### config.mk
export PLATFORM = asap7
export DESIGN_NAME = preamble_frame_controller
export DESIGN_NICKNAME = d
export VERILOG_FILES = /design/src/rtl/preamble_frame_controller.sv
export SDC_FILE = /design/constraint.sdc
export NUM_CORES = 1
export LEC_CHECK = 0
export BUFFER_PORTS_ARGS = -buffer_cell BUFx2_ASAP7_75t_R
export CORE_ASPECT_RATIO = 0.5
export CORE_MARGIN = 1.2
export CORE_UTILIZATION = 25
export CORNER = TC
export DETAILED_ROUTE_END_ITERATION = 10
export GPL_TIMING_DRIVEN = 0
export PLACE_DENSITY_LB_ADDON = 0.05
export RECOVER_POWER = 50
export SLEW_MARGIN = 15
export SYNTH_ARGS = -nofsm -noshare
export SYNTH_HDL_FRONTEND = slang
export SYNTH_SLANG_ARGS = --single-unit
### constraint.sdc
# times in ps, capacitances in fF
create_clock -name s00_axis_aclk -period 1070 [get_ports s00_axis_aclk]
set_input_delay 214 -clock s00_axis_aclk [delete_from_list [all_inputs] [get_ports s00_axis_aclk]]
set_output_delay 214 -clock s00_axis_aclk [all_outputs]
set_load 1 [all_outputs]
### src/rtl/preamble_frame_controller.sv
// rtl/preamble_frame_controller.sv - trigger-aligned frame capture into an AXIS output FIFO
module preamble_frame_controller #(
    parameter int C_S00_AXIS_TDATA_WIDTH = 32,
    parameter int C_M00_AXIS_TDATA_WIDTH = 32,
    parameter int FIFO_DEPTH             = 16,
    parameter int LEN_WIDTH              = 16
) (
    input  logic                              s00_axis_aclk,
    input  logic                              s00_axis_aresetn,
    input  logic                              s00_axis_tvalid,
    input  logic [C_S00_AXIS_TDATA_WIDTH-1:0] s00_axis_tdata,
    output logic                              s00_axis_tready,
    input  logic                              trigger,
    input  logic                              enable,
    input  logic [LEN_WIDTH-1:0]              align_offset,
    input  logic [LEN_WIDTH-1:0]              payload_len,
    input  logic [LEN_WIDTH-1:0]              holdoff_len,
    output logic                              m00_axis_tvalid,
    output logic [C_M00_AXIS_TDATA_WIDTH-1:0] m00_axis_tdata,
    output logic                              m00_axis_tlast,
    input  logic                              m00_axis_tready,
    output logic                              busy,
    output logic [2:0]                        state,
    output logic [31:0]                       frame_count,
    output logic [31:0]                       drop_count
);

    localparam int AW = $clog2(FIFO_DEPTH);
    localparam int DW = C_S00_AXIS_TDATA_WIDTH;
    localparam logic [AW:0]          CNT_NONFINAL = (AW+1)'(FIFO_DEPTH - 2);
    localparam logic [AW:0]          CNT_FINAL    = (AW+1)'(FIFO_DEPTH - 1);
    localparam logic [AW:0]          CNT_ONE      = (AW+1)'(1);
    localparam logic [AW-1:0]        PTR_ONE      = AW'(1);
    localparam logic [LEN_WIDTH-1:0] LEN_ONE      = LEN_WIDTH'(1);

    typedef enum logic [2:0] {
        ST_IDLE    = 3'd0,
        ST_SEARCH  = 3'd1,
        ST_ALIGN   = 3'd2,
        ST_CAPTURE = 3'd3,
        ST_HOLDOFF = 3'd4
    } state_t;

    state_t               state_q, state_d;
    logic [LEN_WIDTH-1:0] cnt_q, cnt_d;
    logic [LEN_WIDTH-1:0] off_q, off_d;
    logic [LEN_WIDTH-1:0] len_q, len_d;
    logic [LEN_WIDTH-1:0] hold_q, hold_d;
    logic [31:0]          frame_cnt_q, frame_cnt_d;
    logic [31:0]          drop_cnt_q, drop_cnt_d;
    logic [AW-1:0]        wr_ptr_q, wr_ptr_d;
    logic [AW-1:0]        rd_ptr_q, rd_ptr_d;
    logic [AW:0]          fill_q, fill_d;
    logic [DW:0]          mem [FIFO_DEPTH];

    logic                 beat;
    logic                 cap_final;
    logic                 push;
    logic                 pop;
    logic [LEN_WIDTH-1:0] len_last;
    logic [DW:0]          head;

    assign beat     = s00_axis_tvalid;
    // A zero length is treated as a one-beat frame.
    assign len_last = (len_q == '0) ? '0 : len_q - LEN_ONE;
    assign pop      = m00_axis_tvalid && m00_axis_tready;

    always_comb begin
        state_d     = state_q;
        cnt_d       = cnt_q;
        off_d       = off_q;
        len_d       = len_q;
        hold_d      = hold_q;
        frame_cnt_d = frame_cnt_q;
        drop_cnt_d  = drop_cnt_q;
        push        = 1'b0;
        cap_final   = 1'b0;
        case (state_q)
            ST_IDLE: begin
                if (enable) state_d = ST_SEARCH;
            end
            ST_SEARCH: begin
                if (!enable) begin
                    state_d = ST_IDLE;
                end else if (beat && trigger) begin
                    off_d   = align_offset;
                    len_d   = payload_len;
                    hold_d  = holdoff_len;
                    cnt_d   = '0;
                    state_d = (align_offset != '0) ? ST_ALIGN : ST_CAPTURE;
                end
            end
            ST_ALIGN: begin
                if (!enable) begin
                    state_d = ST_IDLE;
                end else if (beat) begin
                    if (cnt_q == off_q - LEN_ONE) begin
                        cnt_d   = '0;
                        state_d = ST_CAPTURE;
                    end else begin
                        cnt_d = cnt_q + LEN_ONE;
                    end
                end
            end
            ST_CAPTURE: begin
                if (beat) begin
                    cap_final = (cnt_q == len_last);
                    // Non-final beats leave one slot free so the tlast beat always fits.
                    if (cap_final ? (fill_q <= CNT_FINAL) : (fill_q <= CNT_NONFINAL)) begin
                        push = 1'b1;
                    end else begin
                        drop_cnt_d = drop_cnt_q + 32'd1;
                    end
                    if (cap_final) begin
                        frame_cnt_d = frame_cnt_q + 32'd1;
                        cnt_d       = '0;
                        if (hold_q != '0)  state_d = ST_HOLDOFF;
                        else if (enable)   state_d = ST_SEARCH;
                        else               state_d = ST_IDLE;
                    end else begin
                        cnt_d = cnt_q + LEN_ONE;
                    end
                end
            end
            ST_HOLDOFF: begin
                if (!enable) begin
                    state_d = ST_IDLE;
                end else if (beat) begin
                    if (cnt_q == hold_q - LEN_ONE) begin
                        cnt_d   = '0;
                        state_d = ST_SEARCH;
                    end else begin
                        cnt_d = cnt_q + LEN_ONE;
                    end
                end
            end
            default: state_d = ST_IDLE;
        endcase
    end

    always_comb begin
        wr_ptr_d = push ? wr_ptr_q + PTR_ONE : wr_ptr_q;
        rd_ptr_d = pop  ? rd_ptr_q + PTR_ONE : rd_ptr_q;
        fill_d   = fill_q;
        if (push && !pop)      fill_d = fill_q + CNT_ONE;
        else if (!push && pop) fill_d = fill_q - CNT_ONE;
    end

    always_ff @(posedge s00_axis_aclk or negedge s00_axis_aresetn) begin
        if (!s00_axis_aresetn) begin
            state_q     <= ST_IDLE;
            cnt_q       <= '0;
            off_q       <= '0;
            len_q       <= '0;
            hold_q      <= '0;
            frame_cnt_q <= '0;
            drop_cnt_q  <= '0;
            wr_ptr_q    <= '0;
            rd_ptr_q    <= '0;
            fill_q      <= '0;
        end else begin
            state_q     <= state_d;
            cnt_q       <= cnt_d;
            off_q       <= off_d;
            len_q       <= len_d;
            hold_q      <= hold_d;
            frame_cnt_q <= frame_cnt_d;
            drop_cnt_q  <= drop_cnt_d;
            wr_ptr_q    <= wr_ptr_d;
            rd_ptr_q    <= rd_ptr_d;
            fill_q      <= fill_d;
        end
    end

    always_ff @(posedge s00_axis_aclk) begin
        if (push) mem[wr_ptr_q] <= {cap_final, s00_axis_tdata};
    end

    // Output is forced to zero when empty so reset and idle read back clean.
    assign head            = mem[rd_ptr_q];
    assign m00_axis_tvalid = (fill_q != '0);
    assign m00_axis_tdata  = m00_axis_tvalid ? head[DW-1:0] : '0;
    assign m00_axis_tlast  = m00_axis_tvalid && head[DW];
    assign s00_axis_tready = 1'b1;
    assign busy            = (state_q == ST_ALIGN) || (state_q == ST_CAPTURE);
    assign state           = state_q;
    assign frame_count     = frame_cnt_q;
    assign drop_count      = drop_cnt_q;

endmodule

=== Yosys cells after proc, flatten, opt, wreduce, memory -nomap -nowiden ===
Memory sizes are Yosys's and may differ from the RTL's.
Cells that the tools add are included.
W data, S select, Z words.

* Bits in registers: 144
* RAM bits: 528
* Memories: 1

* Add/sub/neg operators: 10
* Order comparisons: 2
* Eq/ne operators: 21
* Mux-type cells: 38
* Bitwise operators: 1
* Reductions and logical operators: 20

{| class="wikitable"
|+ Memory list
! name !! words !! width !! rd ports !! clocked after Yosys merged registers in !! wr ports !! line !! RTL
|-
| mem || 16 || 33 || 1 || 0 || 1 || 54 || <nowiki>logic [DW:0] mem [FIFO_DEPTH];</nowiki>
|}

{| class="wikitable"
|+ Operator list
! kind !! count
|-
| $mux W16 || 11
|-
| $add A32 B1 Y32 const B || 2
|-
| $pmux W16 S4 || 1
|-
| $eq A16 B16 Y1 || 3
|-
| $sub A16 B1 Y16 const B || 3
|-
| $mux W3 || 12
|-
| $mux W32 || 1
|-
| $reduce_bool A16 Y1 || 2
|-
| $ne A2 B2 Y1 const B || 9
|-
| $add A16 B1 Y16 const B || 1
|-
| $logic_not A16 Y1 || 1
|-
| $reduce_and A8 Y1 || 2
|-
| $ne A3 B3 Y1 const B || 5
|-
| $pmux W3 S5 || 1
|-
| $le A5 B4 Y1 const B || 2
|-
| $mux W1 || 10
|-
| $mux W5 || 2
|-
| $reduce_and A3 Y1 || 3
|-
| $add A4 B1 Y4 const B || 2
|-
| $eq A3 B2 Y1 const B || 2
|-
| $add A5 B1 Y5 const B || 1
|-
| $logic_and A1 B1 Y1 || 5
|-
| $reduce_bool A5 Y1 || 1
|-
| $sub A5 B1 Y5 const B || 1
|-
| other kinds (8) || 9
|}

=== Longest topological paths before layout ===
* Depth in word-level cells: 11
* Mapped depth: 19
* Depth with buffers taken out: 15

=== Worst setup path after synthesis ===
OpenSTA, ideal clock, no wires.

* Kind: register to register
* Start: register len_q[1]
* End: register fill_q[1]
* Setup time: 8.7 ps
* Arrival: 632.0 ps
* Data required time: 1061.3 ps
* Slack: 429.3 ps
* Stages on the path, launching flop included: 19
* Buffers on the path: 4
* Period minus slack after synthesis: 640.7 ps
* Cell sequence: DFFASRHQNx1 -> BUFx6f -> AND4x2 -> BUFx6f -> AND3x1 -> XNOR2x2 -> NAND3x1 -> AND4x1 -> AND5x1 -> AND4x2 -> BUFx6f -> OA21x2 -> BUFx2 -> AND2x2 -> FAx1 -> AO21x1 -> AO21x1 -> AO221x1 -> OR3x1

* Elaborated cells between the ends (all ways): 13
* Classes of those cells: add/sub: 1; eq/ne: 1; mux: 6; reduce/logical: 5

{| class="wikitable"
|+ RTL lines
! what !! line !! RTL
|-
| start, declared || 47 || <nowiki>logic [LEN_WIDTH-1:0] len_q, len_d;</nowiki>
|-
| start signal, assigned || 165 || <nowiki>len_q <= len_d;</nowiki>
|-
| $sub A16 B1 Y16 / $logic_not A16 Y1 (equally long branches) || 65 || <nowiki>assign len_last = (len_q == '0) ? '0 : len_q - LEN_ONE;</nowiki>
|-
| $mux W16 (*) || 65 ||
|-
| $eq A16 B16 Y1 (*) || 107 || <nowiki>cap_final = (cnt_q == len_last);</nowiki>
|-
| $mux W1 (*) (2 in series) || 109 || <nowiki>if (cap_final ? (fill_q <= CNT_FINAL) : (fill_q <= CNT_NONFINAL)) begin</nowiki>
|-
| $mux W1 (*) || 106 || <nowiki>if (beat) begin</nowiki>
|-
| $mux W1 (*) || 78 || <nowiki>case (state_q)</nowiki>
|-
| $logic_and A1 B1 Y1 (*) || 145 || <nowiki>if (push && !pop) fill_d = fill_q + CNT_ONE;</nowiki>
|-
| $mux W5 (*) || 145 ||
|-
| net fill_d[1] || 53 || <nowiki>logic [AW:0] fill_q, fill_d;</nowiki>
|-
| end signal, assigned || 171 || <nowiki>fill_q <= fill_d;</nowiki>
|-
| end, declared || 53 ||
|}

The timed path passes the listed nets; every way through them passes the cells marked *.
A chain may end at the register's enable or synchronous reset.

=== Worst setup path in the final report ===
Ends and elaborated chain as after synthesis.

==> flow_summary.toml <==
[clocking]
clk-insertion-delay-late_ps = 93
cts_tree = "done"
cts.htree.levels = 2
cts_buffers = 38
cts.repair.resized = 0
cts_hold_buf = 0
cts_buffer_depth = 3
clk_pin_slew_ps = 20
clkSinkCount = 672
cts_setup_buffers = 0
root_buffer = "BUFx16f"

[routing]
wl_m4_um = 924
ant_nets = 0
drt_iter0_markers = 667
drt-total-wl_mm = 18.2
vias = 38800
wl_m2_mm = 8.43
drc = 0
wl_m3_mm = 8.46
vias_per_cell = 8.23
dr.pass1.iters = 5
wl_per_cell_um = 3.85

[floorplan]
floorplan.initialDensity = 0.252
die_w_um = 66.0
die_y_um = 34.2
ioPinCount = 189
row_count = 117
die_area_um2 = 2250
core-area_um2 = 2010

[synthesis]
synthTopCellsByArea = "DFFHQNx1 (30%), DFFASRHQNx1 (11%), OA21x2 (8.1%)"
yosysSeqAreaShare = 0.413
netlist_instances = 3964
avgSynthCellArea_um2 = 0.127
ys_ff_latch = 672
syn_area_um2 = 505
synth_top_area_share = 0.305
synth_top_area_cell = "DFFHQNx1"
ys_types = 45
yosys_warnings = 1

[worst_setup_path]
start_kind = "flop"
critPathKind = "reg -> reg"
r2r.worst_path.cells = 18
critical_path_required_ps = 1151
critPathArrivalTime_ps = 827
r2r-end = "fill_q[1]"
slowest_stage = "FAx1"
r2r_start = "len_q[1]"
cp-end-kind = "flop"
regToRegSetupSlack_ps = 324
startpoint = "len_q[1]"
cpPeakStageDelay_ps = 78
endpoint = "fill_q[1]"
crit_chain = "BUFx6f > AND4x2 > BUFx6f > AND3x1 > XNOR2x2 > NAND3x1 > AND4x1 > AND5x1 > AND4x1 > BUFx2 > OA21x2 > BUFx2 > AND2x2 > FAx1 > AO21x1 > AO21x1 > AO221x1 > OR3x1"
critical_path.max_fanout = 10

[sta]
drv_slew = 0
finalSetupTns_ps = 0
period_share = 0.697
clock_skew_ps = 11.7
tightest_slew_ps = 262
post-route-min-period_ps = 746
finalSetupViolations = 0
rsz0062_at_grt = "false"
worst_slew_margin_rel = 0.181
max_freq_mhz = 1340
finalHoldViolCount = 0

[pwr]
p_leak_nw = 528
power_mw = 2.99
cellPowerDensity_nw_per_um2 = 5390
peakVddDrop_mv = 1.56

[finish]
syn2layout_area_growth_pct = 9.83
diodes = 0
drive_above_1_share = 0.354
final_nets = 4423

[placed_design]
hpwl_mm = 14.1
gp_congestion = 0.582
io_buffers = 185

[grt]
gr-usage-all-layers = 0.0931
grt_start_max_net_pins = 50
grt-ovfl-total = 0
grt_first_pass_wirelength_mm = 24.3
grt_pass1_vias = 33200

[flow_run]
max_cap_violations = 0

[run_status]
status = "completed"

[min_path]
hp-class = "reg -> reg"
## report_power, final
group	internal [mW]	leakage, nW	switching [mW]
Combinational	0.632	358	0.761
Clock	0.405	31.7	0.289
Sequential	0.834	138	0.0677
## synth_stat cells (all sizes together)
master / number
OA211: 275
OR5: 18
DFFASRHQN: 144
XOR2: 16
AND3: 304
AO21: 448
NAND3: 7
FA: 1
OA222: 1
NAND2: 461
AO22: 2
AO221: 8
AND5: 10
OR4: 48
TIEHI: 1
AND4: 32
NOR3: 2
MAJ: 1
NOR2: 71
INV: 476
AND2: 29
AOI21: 33
AOI211: 1
AO211: 5
BUF: 345
OR2: 12
XNOR2: 108
OAI21: 29
OA21: 399
AO32: 7
DFFHQN: 528
OR3: 142
## per-layer routing
metal,global-route usage,vias to the layer above,part of all wire
M3,0.185,1819,0.47
M1,-,13900,-
M5,0.0119,0,0.019
M2,0.240,22800,0.46
M4,0.0148,266,0.051
M6,0,0,0
M7,0,-,0
## cells in the final DEF (no fill, tap or decap), drive strengths merged, types with 7 or more instances in the layout
cell	Yosys	layout
OAI21	29	29
NAND3	7	7
AOI21	33	33
OR3	142	142
XNOR2	108	108
BUF	345	591
NAND2	461	461
AND2	29	29
DFFASRHQN	144	144
AO21	448	448
AO221	8	8
XOR2	16	16
OA211	275	275
AND3	304	304
DFFHQN	528	528
NOR2	71	71
AND4	32	32
TIEHI	1	145
AO32	7	7
INV	476	484
OR4	48	48
OR5	18	18
AND5	10	10
OA21	399	399
OR2	12	12
## worst max-delay path, delay by kind of cell (launching register included)
family                     cells  cell delay, ps
DFF                            1              60
xor gates and xnor gates       1              40
and+or+nand+nor                8             287
AOI/OAI and AO/OA              4             124
adders and majority gates      1              78
buffers and inverters          4             136
## worst min path at each step
stage,end,startpoint,slack (ps),cells after the start
final,mem[0][32],mem[0][32],55,1
after detailed placement,mem[3][32],mem[3][32],55,1
after CTS,mem[3][32],mem[3][32],55,1
after global placement,mem[3][32],mem[3][32],54,1
after floorplan,mem[11][32],mem[11][32],52,1
after global routing,mem[0][32],mem[0][32],57,1
## area by class of cell
| cell class | count | area [um2] |
|---|---|---|
| timing repair buffer | 188 | 13.7 |
| inverter | 476 | 20.8 |
| sequential | 672 | 209 |
| clock buffer | 58 | 19.4 |
| tap | 353 | 10.3 |
| fill | 9308 | 1450 |
| multi-input combinational | 2470 | 247 |
| clock inverter | 8 | 0.671 |
| buffer | 345 | 27.7 |
| tie | 145 | 6.34 |
## metrics by stage
step / util / std cells / cell area [um2] / setup WS [ps] / hold WS, ps
after CTS: 0.277 / 4715 / 556 / 308 / 54.8
final: 0.276 / 4715 / 555 / 324 / 54.9
after global routing: 0.276 / 4715 / 555 / 297 / 56.6
after detailed placement: 0.267 / 4649 / 536 / 363 / 54.7
after floorplan: - / 4108 / 511 / 429 / 51.5
after global placement: 0.267 / 4646 / 535 / 367 / 53.7
## state kept, by name, summed over array words and instances, names as in the netlist
name and count:
mem 528, drop_count 32, frame_count 32, cnt_q 16, hold_q 16, len_q 16, off_q 16, fill_q 5
rd_ptr_q 4, wr_ptr_q 4, state 3
## kinds of logic after synthesis
family	share of synthesized area
xor+xnor	0.0395
compound gates	0.246
other cells	0.0000866
fa+ha+maj	0.000664
buf+inv	0.0973
simple gates	0.203
flops	0.413
Note: power is estimated with default switching activity, not from simulation.
